<file path="src/rtl/prog_loader_if.sv">
// rtl/prog_loader_if.sv - host byte stream in, instruction-memory write port out
interface prog_loader_if #(
    parameter int ADDR_W = 8,
    parameter int DATA_W = 16
);
    logic              in_valid;
    logic [7:0]        in_data;
    logic              in_ready;
    logic              imem_we;
    logic [ADDR_W-1:0] imem_addr;
    logic [DATA_W-1:0] imem_wdata;

    modport master (
        output in_valid, in_data,
        input  in_ready, imem_we, imem_addr, imem_wdata
    );

    modport slave (
        input  in_valid, in_data,
        output in_ready, imem_we, imem_addr, imem_wdata
    );
endinterface

</file>
<file path="src/rtl/prog_loader.sv">
// rtl/prog_loader.sv - byte-stream program loader with XOR checksum gate on cpu_run
module prog_loader #(
    parameter int ADDR_W = 8,
    parameter int DATA_W = 16
) (
    input  logic          clk,
    input  logic          rstn,
    input  logic          load_start,
    prog_loader_if.slave  bus,
    output logic          cpu_run,
    output logic          busy,
    output logic          err
);
    typedef enum logic [2:0] {IDLE, HDR, HI, LO, CHK, DONE, ERR} state_t;

    state_t            state, state_nxt;
    logic              accept;
    logic              start_ok;
    logic [7:0]        count;
    logic [7:0]        csum;
    logic [7:0]        hi_byte;
    logic [ADDR_W-1:0] waddr;

    always_ff @(posedge clk) begin
        if (rstn) state <= IDLE;
        else      state <= state_nxt;
    end

    always_comb begin
        state_nxt    = state;
        bus.in_ready = 1'b0;
        busy         = 1'b0;
        cpu_run      = (state == DONE);
        err          = (state == ERR);
        start_ok     = 1'b0;
        case (state)
            IDLE, DONE, ERR: begin
                start_ok = load_start;
                if (load_start) state_nxt = HDR;
            end
            HDR, HI, LO, CHK: begin
                bus.in_ready = 1'b1;
                busy         = 1'b1;
            end
            default: state_nxt = IDLE;
        endcase
        accept = bus.in_valid && bus.in_ready;
        if (accept) begin
            case (state)
                HDR:     state_nxt = HI;
                HI:      state_nxt = LO;
                // count holds words still to write including this one; N=0 wraps to 256
                LO:      state_nxt = (count == 8'd1) ? CHK : HI;
                CHK:     state_nxt = (bus.in_data == csum) ? DONE : ERR;
                default: state_nxt = state;
            endcase
        end
    end

    // imem_addr/imem_wdata only change together with the write strobe
    always_ff @(posedge clk) begin
        if (rstn) begin
            bus.imem_we    <= 1'b0;
            bus.imem_addr  <= '0;
            bus.imem_wdata <= '0;
            count          <= 8'd0;
            csum           <= 8'd0;
            hi_byte        <= 8'd0;
            waddr          <= '0;
        end else begin
            bus.imem_we <= 1'b0;
            if (start_ok) begin
                waddr <= '0;
                csum  <= 8'd0;
            end
            if (accept) begin
                case (state)
                    HDR: count <= bus.in_data;
                    HI: begin
                        hi_byte <= bus.in_data;
                        csum    <= csum ^ bus.in_data;
                    end
                    LO: begin
                        bus.imem_we    <= 1'b1;
                        bus.imem_addr  <= waddr;
                        bus.imem_wdata <= DATA_W'({hi_byte, bus.in_data});
                        waddr          <= waddr + 1'b1;
                        count          <= count - 8'd1;
                        csum           <= csum ^ bus.in_data;
                    end
                    default: ;
                endcase
            end
        end
    end
endmodule

</file>
<file path="src/flat_wrapper.sv">
// flat-port wrapper written by rule: the top's interface ports become plain ports
module prog_loader_flat 
#(
    parameter int ADDR_W = 8,
    parameter int DATA_W = 16
)
  (clk, rstn, load_start, cpu_run, busy, err, bus_in_valid, bus_in_data, bus_in_ready, bus_imem_we, bus_imem_addr, bus_imem_wdata);
  prog_loader_if #(.ADDR_W(ADDR_W), .DATA_W(DATA_W)) bus_i ();
  input  logic clk;
  input  logic rstn;
  input  logic load_start;
  output logic cpu_run;
  output logic busy;
  output logic err;
  input wire logic [$bits(bus_i.in_valid)-1:0] bus_in_valid;
  input wire logic [$bits(bus_i.in_data)-1:0] bus_in_data;
  output wire logic [$bits(bus_i.in_ready)-1:0] bus_in_ready;
  output wire logic [$bits(bus_i.imem_we)-1:0] bus_imem_we;
  output wire logic [$bits(bus_i.imem_addr)-1:0] bus_imem_addr;
  output wire logic [$bits(bus_i.imem_wdata)-1:0] bus_imem_wdata;
  assign bus_i.in_valid = bus_in_valid;
  assign bus_i.in_data = bus_in_data;
  assign bus_in_ready = bus_i.in_ready;
  assign bus_imem_we = bus_i.imem_we;
  assign bus_imem_addr = bus_i.imem_addr;
  assign bus_imem_wdata = bus_i.imem_wdata;
  prog_loader #(.ADDR_W(ADDR_W), .DATA_W(DATA_W)) u_core (.clk(clk), .rstn(rstn), .load_start(load_start), .bus(bus_i), .cpu_run(cpu_run), .busy(busy), .err(err));
endmodule
</file>
<file path="config.mk">
export PLATFORM = asap7
export DESIGN_NAME = prog_loader_flat
export DESIGN_NICKNAME = d
export VERILOG_FILES = /design/src/rtl/prog_loader_if.sv /design/src/rtl/prog_loader.sv /design/src/flat_wrapper.sv
export SDC_FILE = /design/constraint.sdc
export NUM_CORES = 1
export LEC_CHECK = 0
export ABC_AREA = 0
export BUFFER_PORTS_ARGS = -buffer_cell BUFx2_ASAP7_75t_R
export CAP_MARGIN = 10
export CELL_PAD_IN_SITES_DETAIL_PLACEMENT = 2
export CELL_PAD_IN_SITES_GLOBAL_PLACEMENT = 2
export CORE_ASPECT_RATIO = 2
export CORE_MARGIN = 1.2
export CORE_UTILIZATION = 41
export CORNER = BC
export CTS_CLUSTER_DIAMETER = 30
export DETAILED_ROUTE_END_ITERATION = 8
export PLACE_DENSITY = 0.93
export SLEW_MARGIN = 15
export SYNTH_ARGS = -nofsm -noshare
export SYNTH_HDL_FRONTEND = slang
export SYNTH_SLANG_ARGS = --single-unit
</file>
<file path="constraint.sdc">
# times in ps, capacitances in fF
create_clock -name clk -period 590 [get_ports clk]
set_input_delay 118 -clock clk [delete_from_list [all_inputs] [get_ports clk]]
set_output_delay 118 -clock clk [all_outputs]
set_load 1 [all_outputs]
</file>
==> summary.txt, run 1 <==
Outcome
  – Status: complete, no violations

Floorplanning
  – Number of core rows: 53
  – Die width: approximately 9.7 µm
  – Standard cell core area: 103 µm²
  – Chip height: 16.9 µm
  – # IOs: 41
  – Die area: 163 µm²
  – Initial Utilization: 42.0%

Clock tree
  – Hold bufs inserted after CTS: 0
  – Worst-path clk slew: 14 ps
  – CTS tree: done
  – H-tree levels: 3
  – CTS Sinks: 60
  – CTS root buffer: BUFx4
  – TritonCTS Buffers: 9
  – CTS resizes: 0
  – Clk Latency, worst-skew pair: 46 ps
  – Setup Fix Bufs, Post-CTS: 0
  – Clock Path Buffers: 2

Worst setup path
  – Critical path fanouts, max: 14
  – Worst setup path startpoint: u_core.state[0]$_SDFFE_PP0P_
  – CP delay by family, top: flip-flops
  – Worst Path Required: approximately 470 ps
  – Buf/Inv on CP: 1
  – Crit end category: primary output
  – Critical path launch point type: flop
  – Critical path arrival: 194 ps
  – CP max stage cell: DFFHQNx1
  – CP Cell Sequence: NAND2x1, XNOR2x2, BUFx2
  – Reg2reg start: u_core.state[0]$_SDFFE_PP0P_
  – Biggest cell delay along the critical path: between 70 and 80 ps
  – WS Path Type: flop to primary output

Cells and area
  – Most frequent cells in the layout: 60 x DFFHQNx1, 46 x INVx1, 41 x BUFx2
  – Commonest non-fill, non-tap cell in the layout: DFFHQNx1
  – Layout cell share with drive strength beyond 1: a little over a third
  – Fillers: 660
  – Nets: 376
  – Antenna fix cells: 0
  – P&R area growth vs syn: 14.8%

Power and ir drop
  – NetSw: 0.0916 mW
  – Peak supply drop: 1.36 mV
  – Cell-internal power: approximately 0.27 mW
  – Switching part of the total: 25.4%
  – Sequential power share: 47.4%
  – Comb pwr share: 16.5%
  – Power per cell area: 7280 nW/µm²
  – Clk pwr share: ~36%
  – Pleak: between 30 and 40 nW

STA
  – Setup TNS: 0 ps
  – Worst Tran Pin Value: 125 ps
  – Final Cycle Share: 52.8%
  – Final Setup Violations: 0
  – Minimum clock period: 312 ps
  – Slew HR: 60.9%
  – Max-slew violations: 0
  – Fmax: around 3.2 GHz
  – Unrepaired setup endpoints after global routing: false
  – Clock skew: 3.05 ps
  – Hold Fails Final Rpt: 0
  – Worst Slack Setup Final: 278 ps

Global route
  – Global-route wire length before repair: roughly 1.5 mm
  – M2 Usage GRT: 13.4%
  – GR Overflow Total: 0
  – GRT busiest layer: M3
  – GRT M4 Usage: 1.60%
  – Tot GR Track Use: 7.34%
  – Global routing M3 resource utilization: 17.1%
  – Vias in the first global route: 3096
  – Largest net degree at the start of global routing: 59

Detailed routing
  – DRT Wirelength: a little over 900 µm
  – Residual DRC: 0
  – DR vias/cell: 6.37
  – Pre-Repair DR Iteration Count: 3
  – Via count: 3011
  – DRT iter0 DRCs: slightly below 70
  – DR WL/cell: 1.97 µm
  – Post-DRT Antenna Nets: 0

Logic synthesis
  – Avg Cell Area, Syn: 0.128 µm²
  – Syn nets: 348
  – Synthesized instance count: 336
  – Yosys reg bits: 60
  – Distinct cell type count after synthesis: 28
  – Synth top area share: between 40% and 50%
  – YS warnings: 1
  – Synth top area cells: DFFHQNx1 41%, OA211x2 9.2%, NAND2x1 6.9%, AND3x1 4.9%, INVx1 4.7%
  – Register area share after synthesis: 40.6%
  – Mapped cell area: 43.1 µm²
  – Synth area leader: DFFHQNx1

Placement
  – Placement Setup Slack: 252 ps
  – Post-DP HPWL: 665 µm
  – # port buffers: 40
  – GP Congestion: 0.492

Hold path
  – Hold Crit Class: flop to flop
  – HP Start: u_core.count[5]$_SDFFE_PP0P_

Flow run
  – Max Cap Viol: 0
==> cell type report <==
class,count,area (µm²),area share (%)
clock buffers,14,1.81,3.65
flip-flops and latches,60,17.5,35.3
multi-input cells,204,21.6,43.7
inverters,46,2.01,4.06
repair buffers,43,3.47,7.01
well taps,106,3.09,6.24
==> stage by stage <==
step / hold WS (ps) / util, % / total power, mW / instances / area [µm²]
floorplan: 42.8 / - / 0.224 / 336 / 43.1
global placement: 45.4 / 46.0 / 0.233 / 457 / 47.2
detailed placement: 45.4 / 46.0 / 0.234 / 457 / 47.2
CTS: 45.8 / 47.7 / 0.361 / 471 / 49.0
global route: 46.8 / 48.2 / 0.370 / 473 / 49.5
finish: 46.0 / 48.2 / 0.360 / 473 / 49.5
==> worst paths after layout <==
kind / endpoint / cells after the start / slack [ps]
max: busy / 3 / 278
max reg2reg: u_core.waddr[2]$_SDFF_PP0_ / 5 / 332
min: u_core.count[5]$_SDFFE_PP0P_ / 1 / 46
min reg2reg: u_core.count[5]$_SDFFE_PP0P_ / 1 / 46
==> synth_stat cells <==
master,n
OR4x1,2
AOI211x1,1
AOI221x1,3
BUFx4f,1
AO21x1,9
XNOR2x1,1
OA21x2,11
NAND2x1,34
BUFx2,22
AO32x1,15
INVx1,46
OR3x4,1
AND4x1,5
OR3x1,6
AND2x2,6
OR5x1,3
AND3x1,24
DFFHQNx1,60
AO22x1,1
BUFx3,3
OAI21x1,13
XOR2x2,1
OR2x2,9
OAI22x1,1
NOR2x1,7
XNOR2x2,9
OA211x2,34
AOI21x1,8
==> layer usage <==
layer | vias to the layer above | wire (µm)
M1 | 1215 | -
M2 | 1672 | 325
M3 | 89 | 529
M4 | 35 | 41
M5 | 0 | 36
M6 | 0 | 0
M7 | - | 0
==> cells by family after synthesis <==
logic type	count (synthesis)	synth area share, %
AND/OR/NAND/NOR	97	20.2
AO/OA/AOI/OAI	96	25.8
buffers and inverters	72	9.26
flip-flops	60	40.6
XOR/XNOR	11	4.12
==> state kept, by name, summed over array words and instances (netlist names) <==
name / count
u_core.bus.imem_wdata: 16
u_core.bus.imem_addr: 8
u_core.count: 8
u_core.csum: 8
u_core.hi_byte: 8
u_core.waddr: 8
u_core.state: 3
u_core.bus.imem_we: 1
==> power groups by stage <==
stage,logic [mW],registers [mW],clock network [mW]
final,0.0594,0.171,0.130
after global routing,0.0623,0.171,0.137
after CTS,0.0587,0.171,0.132
after detailed placement,0.0583,0.176,0
after global placement,0.0571,0.176,0
after floorplan,0.0516,0.173,0
(Power assumes the default switching activity.)
==> inputs of run 2 (changes only) <==
CORE_UTILIZATION = 34   (was 41)
PLACE_DENSITY = 0.84   (was 0.93)
clock period = 273 ps   (was 590 ps; I/O delays follow)
==> run 2 against run 1 <==
- routed wire length rose by 1.2%
- worst setup slack worse by 250 ps
- sequential cell count stayed put
- critical path depth is 1 higher
- combinational power rose by 120%
- sequential share of layout area shrank 0.78 points
- via count is 1.7% lower
- critical path type unchanged
- largest cell class unchanged
==> summary.txt, run 2 (synthesis results as in run 1) <==
Outcome
  – Status: complete, no violations (unchanged)

Clock tree
  – CTS Sinks: 60 (unchanged)
  – CTS resizes: 0 (unchanged)
  – Setup Fix Bufs, Post-CTS: 0 (unchanged)
  – Worst-path clk slew: 9 ps (was 14 ps)
  – Hold bufs inserted after CTS: 0 (unchanged)
  – H-tree levels: 3 (unchanged)
  – TritonCTS Buffers: 9 (unchanged)
  – Clk Latency, worst-skew pair: 48 ps (was 46 ps)
  – CTS tree: done (unchanged)
  – Clock Path Buffers: 2 (unchanged)
  – CTS root buffer: BUFx4 (unchanged)

Worst setup path
  – Reg2reg start: u_core.state[1]$_SDFFE_PP0P_ (was u_core.state[0]$_SDFFE_PP0P_)
  – Critical path launch point type: flop (unchanged)
  – Reg2Reg Setup Slack: 39 ps (was 332 ps)
  – R2r endpoint: u_core.hi_byte[1]$_SDFFE_PP0P_ (was u_core.waddr[2]$_SDFF_PP0_)
  – End point of the critical path: bus_in_ready (was busy)
  – Crit end category: primary output (unchanged)
  – Worst setup path startpoint: u_core.state[0]$_SDFFE_PP0P_ (unchanged)
  – Critical path fanouts, max: 10 (was 14)
  – Worst Path Required: 218 ps (was 472 ps)
  – WS Path Type: flop to primary output (unchanged)
  – Critical path arrival: 189 ps (was 194 ps)
  – R2R cell count: 5 (unchanged)

STA
  – Minimum clock period: 244 ps
  – Max-slew violations: 0 (unchanged)
  – Final Setup Violations: 0 (unchanged)
  – Fmax: 4.10 GHz
  – Worst Tran Pin Value: 103 ps (was 125 ps)
  – Hold Fails Final Rpt: 0 (unchanged)
  – Setup TNS: 0 ps (unchanged)
  – Clock skew: 2.34 ps (was 3.05 ps)
  – Final Cycle Share: 89.3%
  – Unrepaired setup endpoints after global routing: false (unchanged)
  – Slew HR: 67.9% (was 60.9%)

Detailed routing
  – DRT iter0 DRCs: 70 (was 68)
  – Pre-Repair DR Iteration Count: 3 (unchanged)
  – Post-DRT Antenna Nets: 0 (unchanged)
  – Via count: 2959 (was 3011)
  – Residual DRC: 0 (unchanged)
  – DR WL/cell: 1.93 µm (was 1.97 µm)
  – DR vias/cell: 6.06 (was 6.37)
  – DRT Wirelength: 944 µm (was 933 µm)

Cells and area
  – Nets: 379 (was 376)
  – Antenna fix cells: 0 (unchanged)
  – Flip-flop count of the largest register after layout: 16 (unchanged)
  – Most frequent cells in the layout: 60 x DFFHQNx1, 46 x INVx1, 44 x BUFx2 (was 60 x DFFHQNx1, 46 x INVx1, 41 x BUFx2)
  – Reg with most FFs: u_core.bus.imem_wdata (unchanged)
  – Non-Filler Instances: 488 (was 473)
  – Fillers: 800 (was 660)
  – Layout cell share with drive strength beyond 1: 35.8% (was 34.9%)
  – Design area: 50.6 µm² (was 49.5 µm²)
  – P&R area growth vs syn: 17.4% (was 14.8%)
  – Commonest non-fill, non-tap cell in the layout: DFFHQNx1 (unchanged)

Power and ir drop
  – Switching part of the total: 24.3% (was 25.4%)
  – Peak supply drop: 4.71 mV (was 1.36 mV)
  – NetSw: 0.214 mW (was 0.0916 mW)
  – Comb pwr share: 14.8% (was 16.5%)
  – Power Total: 0.881 mW (was 0.360 mW)
  – Power per cell area: 17400 nW/µm² (was 7280 nW/µm²)
  – Pleak: 32.5 nW (was 31.6 nW)
  – Sequential power share: 41.9% (was 47.4%)
  – Cell-internal power: 0.667 mW (was 0.269 mW)
  – Clk pwr share: 43.4% (was 36.1%)

Global route
  – GR Overflow Total: 0 (unchanged)
  – Global routing M3 resource utilization: 14.9% (was 17.1%)
  – Vias in the first global route: 3037 (was 3096)
  – GRT busiest layer: M3 (unchanged)
  – Largest net degree at the start of global routing: 49 (was 59)
  – Global-route wire length before repair: 1.53 mm (was 1.50 mm)
  – GRT M4 Usage: 1.72% (was 1.60%)
  – M2 Usage GRT: 10.8% (was 13.4%)
  – Tot GR Track Use: 6.30% (was 7.34%)

Floorplanning
  – Chip height: 18.3 µm (was 16.9 µm)
  – # IOs: 41 (unchanged)
  – Die width: 10.4 µm (was 9.65 µm)
  – Die area: 190 µm² (was 163 µm²)
  – Standard cell core area: 123 µm² (was 103 µm²)
  – Number of core rows: 58 (was 53)
  – Initial Utilization: 34.9% (was 42.0%)

Placement
  – Cells after DPL: 472 (was 457)
  – Placement Cell Area: 48.0 µm² (was 47.2 µm²)
  – Post-DP HPWL: 716 µm (was 665 µm)
  – # port buffers: 40 (unchanged)
  – GP Congestion: 0.503 (was 0.492)

Hold path
  – Hold Crit Class: primary input to flop (was flop to flop)

Flow run
  – Max Cap Viol: 0 (unchanged)
==> run 2: changes by cell type in the layout (fill, tap and decap cells not counted), sizes merged <==
cell / delta
BUF: +5
==> run 2: worst min-delay path by stage <==
stage                                       from                      endpoint  depth (start not counted)
detailed placement  u_core.count[5]$_SDFFE_PP0P_  u_core.count[5]$_SDFFE_PP0P_                          1
finish                                      rstn    u_core.waddr[2]$_SDFF_PP0_                          2
global route                                rstn    u_core.waddr[2]$_SDFF_PP0_                          2
global placement    u_core.count[7]$_SDFFE_PP0P_  u_core.count[7]$_SDFFE_PP0P_                          1
CTS                                         rstn    u_core.waddr[7]$_SDFF_PP0_                          2
floorplan           u_core.count[5]$_SDFFE_PP0P_  u_core.count[5]$_SDFFE_PP0P_                          1
==> run 2: per-stage QoR <==
stage | setup WS, ps | hold WS, ps | util (%)
2_1_floorplan | 68.7 | 42.8 | -
3_3_place_gp | 45.3 | 45.4 | 38.9
3_5_place_dp | 38.3 | 46.3 | 38.9
4_1_cts | 25.4 | 26.8 | 41.0
5_1_grt | 21.5 | 27.0 | 41.0
6_report | 29.1 | 27.9 | 41.0
==> run 2: final cells by class <==
class / count / area, µm² / area share (%)
Clock buffer: 16 / 2.61 / 5.15
Inverter: 46 / 2.01 / 3.97
Multi-Input combinational cell: 204 / 21.6 / 42.7
Sequential cell: 60 / 17.5 / 34.6
Tap cell: 116 / 3.38 / 6.68
Timing Repair Buffer: 46 / 3.50 / 6.91
==> run 2: critical path, cell delays in order, from the launching register on <==
cell and delay [ps]:
DFFHQNx1 49, BUFx3 27, NAND2x1 18, XNOR2x2 31, BUFx2 15
==> run 2: layer usage <==
metal  vias up  wire length [µm]  share of wire [%]
M1        1222                 -                  -
M2        1625               314                 33
M3          84               557                 59
M4          28                37                3.9
M5           0                35                3.7
M6           0                 0                  0
M7           -                 0                  0
==> run 2: power groups by stage <==
stage | Sequential (mW) | Clock [mW] | Combinational [mW]
finish | 0.369 | 0.382 | 0.130
global route | 0.369 | 0.397 | 0.137
CTS | 0.369 | 0.386 | 0.131
detailed placement | 0.378 | 0 | 0.130
global placement | 0.377 | 0 | 0.128
floorplan | 0.373 | 0 | 0.112
==> inputs of run 3 (changes only) <==
ABC_AREA = 1   (was 0)
CORE_UTILIZATION = 35   (was 34)
PLACE_DENSITY = 0.85   (was 0.84)
SETUP_SLACK_MARGIN = 10.0   (was not set)
==> run 3 against run 2 <==
- combinational power rose to 2.5 times the previous value
- global-route usage rose by 0.32 points
- fmax decreased by 2.7%
- sequential cell count did not move
- routed wire length increased by 6.5%
- final area up 6.3%
- via count up 3.0%
- utilization grew 0.72 points
- synthesized cell count increased by 10%
- critical path depth did not move
- sequential share of layout area fell by 2.0 points
- critical path type unchanged
- critical endpoint is now busy
==> summary.txt, run 3 <==
Outcome
  – Status: complete, no violations (unchanged)

Detailed routing
  – Pre-Repair DR Iteration Count: 2 (was 3)
  – DRT iter0 DRCs: 43 (was 70)
  – Post-DRT Antenna Nets: 0 (unchanged)
  – DR WL/cell: 1.89 µm (was 1.93 µm)
  – Via count: 3048 (was 2959)
  – DR vias/cell: 5.74 (was 6.06)
  – Residual DRC: 0 (unchanged)
  – DRT Wirelength: 1.01 mm (was 944 µm)

Logic synthesis
  – Mapped cell area: 46.7 µm² (was 43.1 µm²)
  – Syn nets: 382 (was 348)
  – Synth top area cells: DFFHQNx1 37%, OA21x2 14%, INVx1 5.6%, NOR2x1 5.1%, AOI21x1 4.7% (was DFFHQNx1 41%, OA211x2 9.2%, NAND2x1 6.9%, AND3x1 4.9%, INVx1 4.7%)
  – Commonest cells post-synth: 64 x OA21x2, 60 x DFFHQNx1, 60 x INVx1, 27 x NOR2x1, 24 x NAND2x1 (was 60 x DFFHQNx1, 46 x INVx1, 34 x NAND2x1, 34 x OA211x2, 24 x AND3x1)
  – Top_reg_cell synth: DFFHQNx1 (unchanged)
  – Most common cell in the netlist: OA21x2 (was DFFHQNx1)
  – Asr flop ratio synth: 0% (unchanged)
  – Yosys reg bits: 60 (unchanged)
  – Synth area leader: DFFHQNx1 (unchanged)
  – Synth top area share: 37.5% (was 40.6%)
  – Avg Cell Area, Syn: 0.126 µm² (was 0.128 µm²)
  – YS warnings: 1 (unchanged)
  – Register area share after synthesis: 37.5% (was 40.6%)
  – Distinct cell type count after synthesis: 33 (was 28)
  – Synthesized instance count: 370 (was 336)

Worst setup path
  – Worst Path Required: 218 ps (about the same)
  – Critical path launch point type: flop (unchanged)
  – CP delay by family, top: flip-flops (unchanged)
  – Critical path fanouts, max: 6 (was 10)
  – Crit end category: primary output (unchanged)
  – Biggest cell delay along the critical path: 58 ps (was 49 ps)
  – Reg2reg start: u_core.state[0]$_SDFFE_PP0P_ (was u_core.state[1]$_SDFFE_PP0P_)
  – CP Cell Sequence: INVx2, NAND3x1, NAND2x1, BUFx2 (was BUFx3, NAND2x1, XNOR2x2, BUFx2)
  – Buf/Inv on CP: 2 (unchanged)
  – Critical path arrival: 196 ps (was 189 ps)
  – Worst setup path startpoint: u_core.state[2]$_SDFFE_PP0P_ (was u_core.state[0]$_SDFFE_PP0P_)
  – WS Path Type: flop to primary output (unchanged)
  – CP max stage cell: DFFHQNx2 (was DFFHQNx1)
  – Reg2Reg Setup Slack: 49 ps (was 39 ps)

Flow run
  – Max Cap Viol: 0 (unchanged)

Cells and area
  – Reg with most FFs: u_core.bus.imem_wdata (unchanged)
  – P&R area growth vs syn: 15.3% (was 17.4%)
  – Area taken by multi-input logic gates: 23.9 µm² (was 21.6 µm²)
  – Commonest non-fill, non-tap cell in the layout: OA21x2 (was DFFHQNx1)
  – Most frequent cells in the layout: 64 x OA21x2, 60 x INVx1, 58 x DFFHQNx1 (was 60 x DFFHQNx1, 46 x INVx1, 44 x BUFx2)
  – Flip-flop count of the largest register after layout: 16 (unchanged)
  – FF+latch area: 17.5 µm² (about the same)
  – Nets: 420 (was 379)
  – Layout cell share with drive strength beyond 1: 42.6% (was 35.8%)
  – Antenna fix cells: 0 (unchanged)
  – Fillers: 823 (was 800)

Placement
  – # port buffers: 40 (unchanged)
  – GP Congestion: 0.548 (was 0.503)
  – Placement Setup Slack: 44.0 ps (was 38.3 ps)
  – Post-DP HPWL: 785 µm (was 716 µm)

Floorplanning
  – Die width: 10.6 µm (was 10.4 µm)
  – Number of core rows: 59 (was 58)
  – # IOs: 41 (unchanged)
  – Standard cell core area: 129 µm² (was 123 µm²)
  – Initial Utilization: 36.2% (was 34.9%)
  – Die area: 198 µm² (was 190 µm²)
  – Chip height: 18.7 µm (was 18.3 µm)

STA
  – Slew HR: 79.3% (was 67.9%)
  – Final Setup Violations: 0 (unchanged)
  – Hold Fails Final Rpt: 0 (unchanged)
  – Max-slew violations: 0 (unchanged)
  – Setup TNS: 0 ps (unchanged)
  – Clock skew: 2.40 ps (was 2.34 ps)
  – Worst Slack Setup Final: 22.4 ps (was 29.1 ps)
  – Worst Tran Pin Value: 66.3 ps (was 103 ps)
  – Fmax: 3.99 GHz (was 4.10 GHz)
  – Unrepaired setup endpoints after global routing: false (unchanged)
  – Minimum clock period: 251 ps (was 244 ps)
  – Final Cycle Share: 91.8% (was 89.3%)

Power and ir drop
  – Peak supply drop: 4.94 mV (was 4.71 mV)
  – Pleak: 34.9 nW (was 32.5 nW)
  – Power per cell area: 20200 nW/µm² (was 17400 nW/µm²)

Clock tree
  – Clock Path Buffers: 2 (unchanged)
  – TritonCTS Buffers: 9 (unchanged)
  – CTS Sinks: 60 (unchanged)
  – Clk Latency, worst-skew pair: 46 ps (was 48 ps)
  – CTS tree: done (unchanged)
  – Hold bufs inserted after CTS: 0 (unchanged)
  – CTS root buffer: BUFx4 (unchanged)
  – Worst-path clk slew: 17 ps (was 9 ps)
  – H-tree levels: 3 (unchanged)

Global route
  – GR Overflow Total: 0 (unchanged)
  – Global-route wire length before repair: 1.63 mm (was 1.53 mm)
  – Vias in the first global route: 3260 (was 3037)
  – Largest net degree at the start of global routing: 37 (was 49)
  – Tot GR Track Use: 6.62% (was 6.30%)

Hold path
  – HP Start: bus_in_data[5] (was rstn)
  – Hold Crit Class: primary input to flop (unchanged)
==> run 3: changes by cell type after synthesis, moves of 14 or more <==
cell and delta:
AND3x1 -17, INVx1 +14, AO32x1 -15, OA21x2 +53, NOR2x1 +20, OA211x2 -24
==> run 3: path summary, 6_finish.rpt <==
check                                                end  cells past startpoint
setup / recovery                                    busy                      4
hold / removal     u_core.bus.imem_wdata[5]$_SDFFE_PP0P_                      2
setup reg to reg  u_core.bus.imem_wdata[10]$_SDFFE_PP0P_                      6
hold reg to reg     u_core.bus.imem_addr[6]$_SDFFE_PP0P_                      1
==> run 3: cell families (layout without fill, tap and decap cells) <==
kind of cell,count (synthesis),after routing,synth area share [%]
AO/OA/AOI/OAI,122,122,27.7
AND/OR/NAND/NOR,90,90,19.8
buffers and inverters,87,130,11.3
flip-flops,60,60,37.5
XOR/XNOR,11,11,3.78
==> run 3: through the flow <==
step | utilization [%] | power, mW | hold WS, ps | std cells | cell area (µm²)
2_1_floorplan | - | 0.731 | 35.1 | 370 | 46.7
3_3_place_gp | 39.9 | 0.762 | 36.2 | 515 | 51.5
3_5_place_dp | 39.9 | 0.768 | 36.3 | 515 | 51.5
4_1_cts | 41.7 | 1.10 | 23.9 | 531 | 53.8
5_1_grt | 41.7 | 1.13 | 22.4 | 531 | 53.8
6_report | 41.7 | 1.09 | 25.2 | 531 | 53.8
==> run 3: where the power goes <==
group          total, mW  switching, mW  internal [mW]  leakage [nW]
registers          0.424         0.0341          0.390          9.96
clock network      0.338          0.139          0.200          1.95
logic              0.328          0.189          0.139          23.0
==> run 3: timing repair <==
item                       4_1_cts  5_1_grt
setup endpoints to repair        0        2
gates resized for setup          0        2
setup buffers                    0        0
==> run 3: final cells by class <==
class | instances | area share (%)
multi-input cells | 223 | 44.4
flip-flops and latches | 60 | 32.5
repair buffers | 46 | 6.39
well taps | 118 | 6.39
inverters | 68 | 6.01
clock buffers | 13 | 3.76
clock inverters | 3 | 0.460
==> run 3: metal layers <==
metal | routed length, µm | global-route usage, %
M7 | 0 | 0
M6 | 0 | 0
M5 | 34 | 2.61
M4 | 39 | 1.64
M3 | 599 | 16.3
M2 | 331 | 11.0
